**src/rtl/proc_pkg.sv**
```systemverilog
// ---------------------------------------------------------------------------
// proc_pkg
//
// Shared definitions for the 8-bit 3BC processor's memory path.
//   DW          : processor data width (one byte).
//   MAX_AW      : widest data-memory address the request record can carry.
//   mem_state_t : data-memory controller FSM states.
//   mem_req_t   : a request captured from the core at acceptance.
// ---------------------------------------------------------------------------
package proc_pkg;

  localparam int DW     = 8;
  localparam int MAX_AW = 16;

  typedef enum logic [1:0] {
    IDLE   = 2'd0,
    ACCESS = 2'd1,
    RESP   = 2'd2
  } mem_state_t;

  // The address field is sized for the widest supported array. Narrower
  // instances zero-extend into it and use only the low AW bits.
  typedef struct packed {
    logic              write;
    logic [MAX_AW-1:0] addr;
    logic [DW-1:0]     wdata;
  } mem_req_t;

endpackage : proc_pkg

```
**src/rtl/data_mem_array.sv**
```systemverilog
// ---------------------------------------------------------------------------
// data_mem_array
//
// 2^AW x DW byte storage for the data-memory controller.
//   clk   in  : write clock.
//   we    in  : write enable, array[addr] <= wdata on the rising edge.
//   addr  in  : byte address shared by the write and the read port.
//   wdata in  : write data.
//   rdata out : combinational read of array[addr].
// ---------------------------------------------------------------------------
module data_mem_array
  import proc_pkg::*;
#(
  parameter int AW = 8
) (
  input  logic          clk,
  input  logic          we,
  input  logic [AW-1:0] addr,
  input  logic [DW-1:0] wdata,
  output logic [DW-1:0] rdata
);

  localparam int DEPTH = 2 ** AW;

  logic [DW-1:0] mem [DEPTH];

  // NOTE: storage carries no reset so it maps onto RAM; its contents after
  // power-up or reset are whatever was there before.
  always_ff @(posedge clk) begin
    if (we) begin
      mem[addr] <= wdata;
    end
  end

  assign rdata = mem[addr];

endmodule : data_mem_array

```
**src/rtl/data_mem_ctrl.sv**
```systemverilog
// ---------------------------------------------------------------------------
// data_mem_ctrl
//
// Multi-cycle data-memory controller for the 3BC core. Takes one load or
// store at a time over a valid/ready handshake, performs it LAT cycles after
// acceptance and pulses RspValid in the following cycle.
//
//   Clk      in  : clock, all state changes on the rising edge.
//   Reset_n  in  : asynchronous active-low reset.
//   ReqValid in  : core presents a request.
//   ReqReady out : a request can be accepted this cycle (IDLE or RESP).
//   ReqWrite in  : 1 = store, 0 = load.
//   ReqAddr  in  : byte address.
//   ReqWData in  : store data.
//   RspValid out : one-cycle completion pulse for loads and stores.
//   RspData  out : last load result, feeds the writeback mux memory input.
//   Busy     out : request in flight (ACCESS), stalls the core.
// ---------------------------------------------------------------------------
module data_mem_ctrl
  import proc_pkg::*;
#(
  parameter int AW  = 8,
  parameter int LAT = 2
) (
  input  logic          Clk,
  input  logic          Reset_n,
  input  logic          ReqValid,
  output logic          ReqReady,
  input  logic          ReqWrite,
  input  logic [AW-1:0] ReqAddr,
  input  logic [DW-1:0] ReqWData,
  output logic          RspValid,
  output logic [DW-1:0] RspData,
  output logic          Busy
);

  // -------------------------------------------------------------------------
  // Parameter legality, checked while elaborating.
  // -------------------------------------------------------------------------
  if (LAT < 1 || LAT > 15) begin : g_bad_lat
    $error("data_mem_ctrl: LAT=%0d is outside the legal range 1..15", LAT);
  end

  if (AW < 1 || AW > MAX_AW) begin : g_bad_aw
    $error("data_mem_ctrl: AW=%0d is outside the legal range 1..%0d", AW, MAX_AW);
  end

  localparam logic [3:0] CNT_LOAD = 4'(LAT - 1);

  // -------------------------------------------------------------------------
  // State
  // -------------------------------------------------------------------------
  mem_state_t    state_q;
  mem_state_t    state_d;
  logic [3:0]    cnt_q;
  mem_req_t      req_q;
  logic [DW-1:0] rsp_data_q;

  logic          accept;
  logic          op_done;
  logic          mem_we;
  logic          load_done;
  logic [DW-1:0] mem_rdata;

  assign ReqReady  = (state_q == IDLE) || (state_q == RESP);
  assign accept    = ReqValid && ReqReady;

  // The access completes on the edge where the countdown has reached zero.
  assign op_done   = (state_q == ACCESS) && (cnt_q == 4'd0);
  assign mem_we    = op_done &&  req_q.write;
  assign load_done = op_done && !req_q.write;

  // -------------------------------------------------------------------------
  // Next-state logic
  // -------------------------------------------------------------------------
  // NOTE: every variable driven here gets a default before the case so no
  // path leaves it unassigned, which would otherwise infer a latch.
  always_comb begin
    state_d = state_q;
    unique case (state_q)
      IDLE: begin
        if (accept) begin
          state_d = ACCESS;
        end
      end
      ACCESS: begin
        if (cnt_q == 4'd0) begin
          state_d = RESP;
        end
      end
      RESP: begin
        // Back-to-back: a new request taken in the response cycle goes
        // straight into its own access.
        state_d = accept ? ACCESS : IDLE;
      end
      default: begin
        state_d = IDLE;
      end
    endcase
  end

  // -------------------------------------------------------------------------
  // Sequential logic
  // -------------------------------------------------------------------------
  // NOTE: registers are updated with non-blocking assignments so every flop
  // samples the pre-edge values regardless of statement order.
  always_ff @(posedge Clk or negedge Reset_n) begin
    if (!Reset_n) begin
      state_q <= IDLE;
    end else begin
      state_q <= state_d;
    end
  end

  // Request latch and latency counter. Inputs are captured only at accept,
  // so the core may change them freely while the access is in flight.
  always_ff @(posedge Clk or negedge Reset_n) begin
    if (!Reset_n) begin
      req_q <= '0;
      cnt_q <= 4'd0;
    end else if (accept) begin
      req_q.write <= ReqWrite;
      req_q.addr  <= MAX_AW'(ReqAddr);
      req_q.wdata <= ReqWData;
      cnt_q       <= CNT_LOAD;
    end else if ((state_q == ACCESS) && (cnt_q != 4'd0)) begin
      cnt_q <= cnt_q - 4'd1;
    end
  end

  // Load result register: moves only when a load completes, so stores and
  // idle cycles leave the writeback mux input untouched.
  always_ff @(posedge Clk or negedge Reset_n) begin
    if (!Reset_n) begin
      rsp_data_q <= '0;
    end else if (load_done) begin
      rsp_data_q <= mem_rdata;
    end
  end

  // -------------------------------------------------------------------------
  // Storage
  // -------------------------------------------------------------------------
  // The array is addressed only from the latched request; because a store
  // writes at its completion edge, a later load to the same byte already
  // reads the new value.
  data_mem_array #(
    .AW(AW)
  ) u_array (
    .clk   (Clk),
    .we    (mem_we),
    .addr  (req_q.addr[AW-1:0]),
    .wdata (req_q.wdata),
    .rdata (mem_rdata)
  );

  // Address bits above AW are always zero; folding them here keeps the
  // whole request record consumed.
  logic unused_addr_bits;
  assign unused_addr_bits = ^req_q.addr;

  // -------------------------------------------------------------------------
  // Outputs
  // -------------------------------------------------------------------------
  assign RspValid = (state_q == RESP);
  assign Busy     = (state_q == ACCESS);
  assign RspData  = rsp_data_q;

endmodule : data_mem_ctrl

```
**config.mk**
```make
export PLATFORM = asap7
export DESIGN_NAME = data_mem_ctrl
export DESIGN_NICKNAME = d
export VERILOG_FILES = /design/src/rtl/proc_pkg.sv /design/src/rtl/data_mem_array.sv /design/src/rtl/data_mem_ctrl.sv
export SDC_FILE = /design/constraint.sdc
export NUM_CORES = 2
export LEC_CHECK = 0
export BUFFER_PORTS_ARGS = -buffer_cell BUFx2_ASAP7_75t_R
export CORE_MARGIN = 1.5
export CORE_UTILIZATION = 45
export CORNER = TC
export CTS_BUF_LIST = BUFx4_ASAP7_75t_R BUFx8_ASAP7_75t_R BUFx16f_ASAP7_75t_R
export CTS_CLUSTER_SIZE = 16
export DETAILED_ROUTE_END_ITERATION = 12
export SYNTH_ARGS = -nofsm -noshare
export SYNTH_HDL_FRONTEND = slang
export SYNTH_SLANG_ARGS = --single-unit
```
**constraint.sdc**
```tcl
# times in ps, capacitances in fF
create_clock -name Clk -period 950 [get_ports Clk]
set_input_delay 190 -clock Clk [delete_from_list [all_inputs] [get_ports Clk]]
set_output_delay 190 -clock Clk [all_outputs]
set_load 3 [all_outputs]
```
* Word level (Yosys, flattened, before mapping)
Memory sizes are Yosys's and may differ from the RTL's. A register that Yosys moved wholly into a read port is not among the register bits.
Index checks and enable logic that the tools add are counted.
** Operators by class
- $lt $le $gt $ge :: 0
- Bitwise logic cells :: 0
- Shift operators :: 0
- Equality and inequality tests :: 4
- Multiply operators :: 0
- $add $sub $neg :: 1
- Mux-type cells :: 8
- Divide/modulo/power cells :: 0
- Reductions and logical operators :: 13
** Operators by type and width (number)
- 4-bit 2-to-1 mux :: 2
- 2-bit case mux with 3 select lines :: 1
- 1-bit logical AND :: 5
- 4-bit zero test :: 1
- 2-bit 2-to-1 mux :: 2
- 4-bit nonzero test :: 1
- 4-bit by 1-bit subtractor with 4-bit output, second input constant :: 1
- 1-bit 2-to-1 mux :: 3
- 2-bit by 1-bit equality test with 1-bit output, second input constant :: 1
- 2-bit equality test, second input constant :: 1
- 1-bit zero test :: 2
- 2-bit zero test :: 1
- 2-bit by 1-bit inequality test with 1-bit output, second input constant :: 1
- 2-bit inequality test, second input constant :: 1
- 2-bit AND reduction :: 1
- 2-bit nonzero test :: 1
- 1-bit logical OR :: 1
** Storage, ports and cells
- Memories :: 1
- RAM bits :: 2048
- Output and inout bits :: 11
- Flip-flop bits (word level) :: 23
- Latch bits :: 0
- ROM bits :: 0
** Memory list
- u_array.mem :: words 256, width 8, read ports 1, clocked after memory_dff 1, write ports 1, RTL line data_mem_array.sv:25 : logic [DW-1:0] mem [DEPTH];

* Logic depth before layout (Yosys ltp)
- Depth after elaboration :: 5
- Gate-level depth with buffers :: 12
- Gate-level depth less buffers :: 8

* Modules after synthesis
Synthesis repeated with hierarchy kept, for this count alone.
** Unflattened totals
- Cell total of the unflattened synthesis :: 11100
- Area total of the unflattened synthesis :: 1401.269 sq um
** Modules (own cells, without submodules)
- data_mem_array :: sequential area each 597.197 sq um, instances 1, area each 1380.901 sq um, cells an instance 10960
- data_mem_ctrl :: sequential area each 11.751 sq um, instances 1, area each 20.368 sq um, cells an instance 140

* Least setup slack after synthesis
OpenSTA, ideal clock, no wires.
- Path kind :: reg2reg
- Start :: register state_q[0]
- End :: memory u_array.mem[146][0]
- Stages on the path, launching flop included :: 9
- Data required time :: 928.4 ps
- Arrival :: 366.2 ps
- Path slack :: 562.1 ps
- Buffers on the path :: 3
- Path through :: DFFASRHQNx1 > NOR2x1 > AND3x1 > BUFx3 > AND3x1 > BUFx2 > BUFx2 > NAND2x1 > AOI21x1
** On the way
- Cells in the longest elaborated chain, start to end :: 5
** Ends and longest elaborated chain
- start: declaration :: RTL line data_mem_ctrl.sv:53 : mem_state_t state_q;
- start signal: assignment :: RTL line data_mem_ctrl.sv:111 : state_q <= state_d;
- 2-bit by 1-bit equality test with 1-bit output
- via Busy :: RTL line data_mem_ctrl.sv:34 : output logic Busy
- 1-bit logical AND :: RTL line data_mem_ctrl.sv:69 : assign op_done = (state_q == ACCESS) && (cnt_q == 4'd0);
- 1-bit logical AND :: RTL line data_mem_ctrl.sv:70 : assign mem_we = op_done && req_q.write;
- 1-bit 2-to-1 mux :: RTL line data_mem_array.sv:30 : if (we) begin
- 1-bit 2-to-1 mux (implied by the code) :: RTL line data_mem_array.sv:31 : mem[addr] <= wdata;
- end: declaration :: RTL line data_mem_array.sv:25
The timed path passes the listed nets, and every way through them passes these cells.

* Worst setup path in the final report
- Start :: register cnt_q[0]
- End :: memory u_array.mem[200][1]
** On the way
- Cells in the longest elaborated chain, start to end :: 5
** Ends and longest elaborated chain
- start: declaration :: RTL line data_mem_ctrl.sv:55 : logic [3:0] cnt_q;
- start signal: assignment :: RTL line data_mem_ctrl.sv:127 : cnt_q <= cnt_q - 4'd1;
- 4-bit zero test :: RTL line data_mem_ctrl.sv:69
- 1-bit logical AND :: RTL line data_mem_ctrl.sv:69
- 1-bit logical AND :: RTL line data_mem_ctrl.sv:70
- 1-bit 2-to-1 mux :: RTL line data_mem_array.sv:30
- 1-bit 2-to-1 mux (implied by the code) :: RTL line data_mem_array.sv:31
Every way passes these cells.

==> reports/results.env <==
DRTPASS1ITERATIONS=5
LAYOUT.CELL_AREA.NON_FILLER_UM2=1490
POST_SYNTH_NUM_CELL_TYPES=35
DETAILEDPLACE.WORSTSLACK_PS=345
GP_CONGESTION=0.594
DIE_H_UM=60.1
VIOLATION_COUNT_AFTER_THE_FIRST_DETAILED_ROUTE_ITERATION=3204
ROUTE.LAYER.M2.WL_UM=15100
SETUP_WS_PS=234
WORSTHOLDPATHCELLS=1
SYNTHTOPCELLSBYAREA='DFFHQNx1, AOI21x1, AND3x1'
WL_UM=40000
FIN_CRIT_SH_PCT=75.3
SEQUENTIALPOWERSHARE_PCT=34.9
MAX_SLEW_MARGIN_PCT=-65.5
FINAL_CORE_UTILIZATION_PCT=45.7
GRT_OVERFLOW_TOTAL=0
H-TREE-DEPTH=4
WORST_PIN_SLEW_PS=530
COMBINATIONALPOWERSHARE_PCT=41.1
HOLD-WORST-SLACK_PS=52.5
POWER_DENSITY_nW_PER_UM2=6040
REQUIRED_TIME_OF_THE_CRITICAL_PATH_PS=1048
WORST_SKEW_PAIR.LATE_LATENCY_PS=116
DIE_X_UM=60.1
FLOORPLAN.CORE_AREA_UM2=3250
CTS_SETUP_BUFFERS=0
GRT_MAX_DEGREE=201
CTS.PATH.MAX_BUFFERS=4
VIOLATIONS_IN_THE_FINAL_REPORTS='slew limit'
DIEAREA_UM2=3620
TIMING.CRITICAL_PATH.CELLS='AND3x1 -> AND2x2 -> AND3x1 -> BUFx3 -> AND2x2 -> BUFx10 -> NAND2x1 -> AOI21x1'
PLACEMENT.IO_BUFFERS=30
CTS_RESIZED=0
YS.WARNINGS.COUNT=1
FINAL.FILL_COUNT=15500
CTS_BUFFERS=152
FINAL_PERIOD_MINUS_WORST_SETUP_SLACK_PS=716
CP_MAX_FO=144
INITIAL_CORE_UTIL_PCT=45.2
TIMING.CLOCK.SKEW_PS=12.8
VIA_COUNT_OF_THE_FIRST_GLOBAL_ROUTING_PASS=89300
NNETSFINAL=10700
FIN_TOTAL_PWR_mW=8.97
HOLDCRITSTARTPOINT='u_array.mem[155][5]$_DFFE_PP_'
SYNTH.CELL_AREA_UM2=1470
WORST_SETUP_HOLD_PATH_CLK_SLEW_PS=13
STD_CELL_ROWS=211
CRITICAL_PATH.SLOWEST_CELL='NAND2x1'
SYNTH-SEQ-AREA-SHARE_PCT=41.4
FLOORPLAN.IO_PINS=31
WORST-ENDPOINT-ARRIVAL_PS=813
CELL_INTERNAL_PWR_mW=5.47
CRITICAL_PATH.ENDPOINT_TYPE='register'
SYNTHESIS.AREA_PER_INSTANCE_UM2=0.129
POWER.SHARE.CLOCK_PCT=24.0
CTS-ROOT-BUF='BUFx16f'
FILLER_FREE_CELL_COUNT_OF_THE_FINISHED_DESIGN=11300
PLACED_CELL_AREA_UM2=1430
CRITICAL_PATH.MAX_STAGE_DELAY_PS=195
YS_SEQ_ELEMENTS=2079
ROUTE.ANTENNA.REMAINING_NETS=0
GLOBAL_ROUTE_WIRE_LENGTH_BEFORE_REPAIR_UM=57300
REGTOREGSETUPSLACK_PS=234
CTS_NUM_SINKS=2079
WORST_SETUP_PATH_START_KIND='register'
P_SWITCHING_mW=3.50
SHARE_OF_TOTAL_POWER_CONSUMED_BY_NET_SWITCHING_PCT=39.0
IR_WORST_VDD_mV=3.81
POST_DRT_VIA_CELL_RATIO=9.29
HPWLAFTERDP_UM=24000
POST_CTS_HOLD_BUFFER_COUNT=0
DRC_ERRORS=0
WORST_R2R_PATH_DEPTH=8
NETLIST.AREA_LEADER.SHARE_PCT=40.6
WORSTHOLDPATHTYPE='reg2reg'
GRT_UTIL_ALL_LAYERS_PCT=12.7
CLOCK_TREE_FROM_TRITONCTS='built'
SYNTHFLOPTYPE='DFFHQNx1'
AREA_GROWTH_SYN_TO_LAYOUT_PCT=1.14
DRV.MAX_CAP_VIOLATION_COUNT=0
MIN_TO='u_array.mem[155][5]$_DFFE_PP_'
FINISH_STAGE_SETUP_VIOLS=0
WORST_R2R_ENDPOINT='u_array.mem[200][1]$_DFFE_PP_'
VIA_COUNT=105000
SYNTH_AREA_LEADER_CELL='DFFHQNx1'
POSTSYNTHCELLCOUNT=11400
SHARE_OF_SYNTHESIZED_REGISTERS_CARRYING_AN_ASYNC_SET_OR_RESET_PCT=1.49
FMAXACHIEVABLE_GHz=1.40
DR_WL_M4_UM=4370
FINAL-MAX-SLEW-VIOLATION-COUNT=483
WL_M3_UM=19900
HOLD_VIOL_FINAL=0
POST_DRT_WL_PER_CELL_UM=3.53
POST-PLACE-CELLS=11200
LAYOUT-DRIVE-GT1-SHARE_PCT=15.4
POWER.LEAKAGE_nW=1410
RSZ0062_AT_GRT='false'
WORSTREG2REGSTART='cnt_q[0]$_DFFE_PN0P_'
RUN_STATUS='finished, violations left'
INSERTED_DIODES=0
SETUP-TNS-FINAL_PS=0
CRIT_TYPE='reg2reg'
how the worst max path moves through the flow:
stage / from / to / slack, ps / depth (start not counted)
after floorplan: state_q[0]$_DFFE_PN0P_ / u_array.mem[146][0]$_DFFE_PP_ / 562 / 8
after global placement: req_q[11]$_DFFE_PN0P_ / RspData[6]$_DFFE_PN0P_ / 351 / 9
after detailed placement: req_q[11]$_DFFE_PN0P_ / RspData[1]$_DFFE_PN0P_ / 345 / 9
after CTS: req_q[8]$_DFFE_PN0P_ / RspData[3]$_DFFE_PN0P_ / 331 / 9
after global routing: req_q[8]$_DFFE_PN0P_ / RspData[2]$_DFFE_PN0P_ / 278 / 10
final: cnt_q[0]$_DFFE_PN0P_ / u_array.mem[200][1]$_DFFE_PP_ / 234 / 8
state kept, by name, summed over array words and instances (netlist names):
name and flops:
cnt_q 4, state_q 2, u_array.mem 2048, req_q 17
RspData 8
synth_stat cells, drive strengths merged, types with 13 or more instances:
library cell / count
INV: 1029
AO21: 94
DFFHQN: 2048
OR3: 217
DFFASRHQN: 31
OR4: 19
OR2: 23
AND3: 2171
BUF: 1159
OAI21: 14
AOI21: 2049
OA211: 1015
AND4: 35
NAND2: 1278
AND2: 29
AO33: 13
NOR2: 27
OA33: 152
metal layers:
layer	up-vias	GRT usage, %	share of wire [%]
M7	-	0.0364	0.032
M6	2	0	0
M5	2	1.55	1.8
M4	476	2.88	11
M3	6959	26.4	50
M2	60000	30.9	38
M1	38000	-	-
placed cells by master (no fill, tap or decap), types with 36 or more instances in the layout:
cell	Yosys	layout
OR3x1	217	217
BUFx16f	0	158
NAND2x1	1278	1278
AOI21x1	2049	2049
AO21x1	94	94
BUFx10	0	36
BUFx6f	10	48
DFFHQNx1	2048	2048
OA211x2	1015	1015
AND3x1	2171	2171
INVx1	1028	1025
OA33x2	152	152
BUFx3	79	100
final cells by class:
| type | instances | area (um2) | area share [%] |
|---|---|---|---|
| tie | 31 | 1.36 | 0.0912 |
| clock inverter | 5 | 1.14 | 0.0765 |
| sequential | 2079 | 609 | 41.0 |
| multi-input combinational | 7164 | 728 | 49.0 |
| timing repair buffer | 225 | 30.1 | 2.03 |
| inverter | 1029 | 45.2 | 3.04 |
| clock buffer | 177 | 52.6 | 3.54 |
| tap | 635 | 18.5 | 1.25 |
cell families (layout without fill, tap and decap cells):
group | Yosys count | after routing | synth area share, %
simple gates | 3806 | 3806 | 22.7
compound gates | 3356 | 3356 | 26.8
buf+inv | 2188 | 1436 | 8.99
flops | 2079 | 2079 | 41.4
xor+xnor | 2 | 2 | 0.0218
other cells | 1 | 31 | 0.00298
power groups by stage:
stage                     Combinational (mW)  Sequential [mW]  Clock [mW]
after global placement                  3.58             3.21           0
after floorplan                         3.00             3.16           0
after CTS                               3.60             3.14        2.15
after global routing                    3.79             3.14        2.23
final                                   3.69             3.13        2.15
after detailed placement                3.59             3.21           0
critical path: cells and delay by family, from the launching register on:
family                 cells  cell delay (ps)
AOI/OAI and AO/OA          1               25
and+or+nand+nor            5              343
buffers and inverters      2               86
DFF                        1               71
No activity file was read; power rests on OpenSTA's default activity.
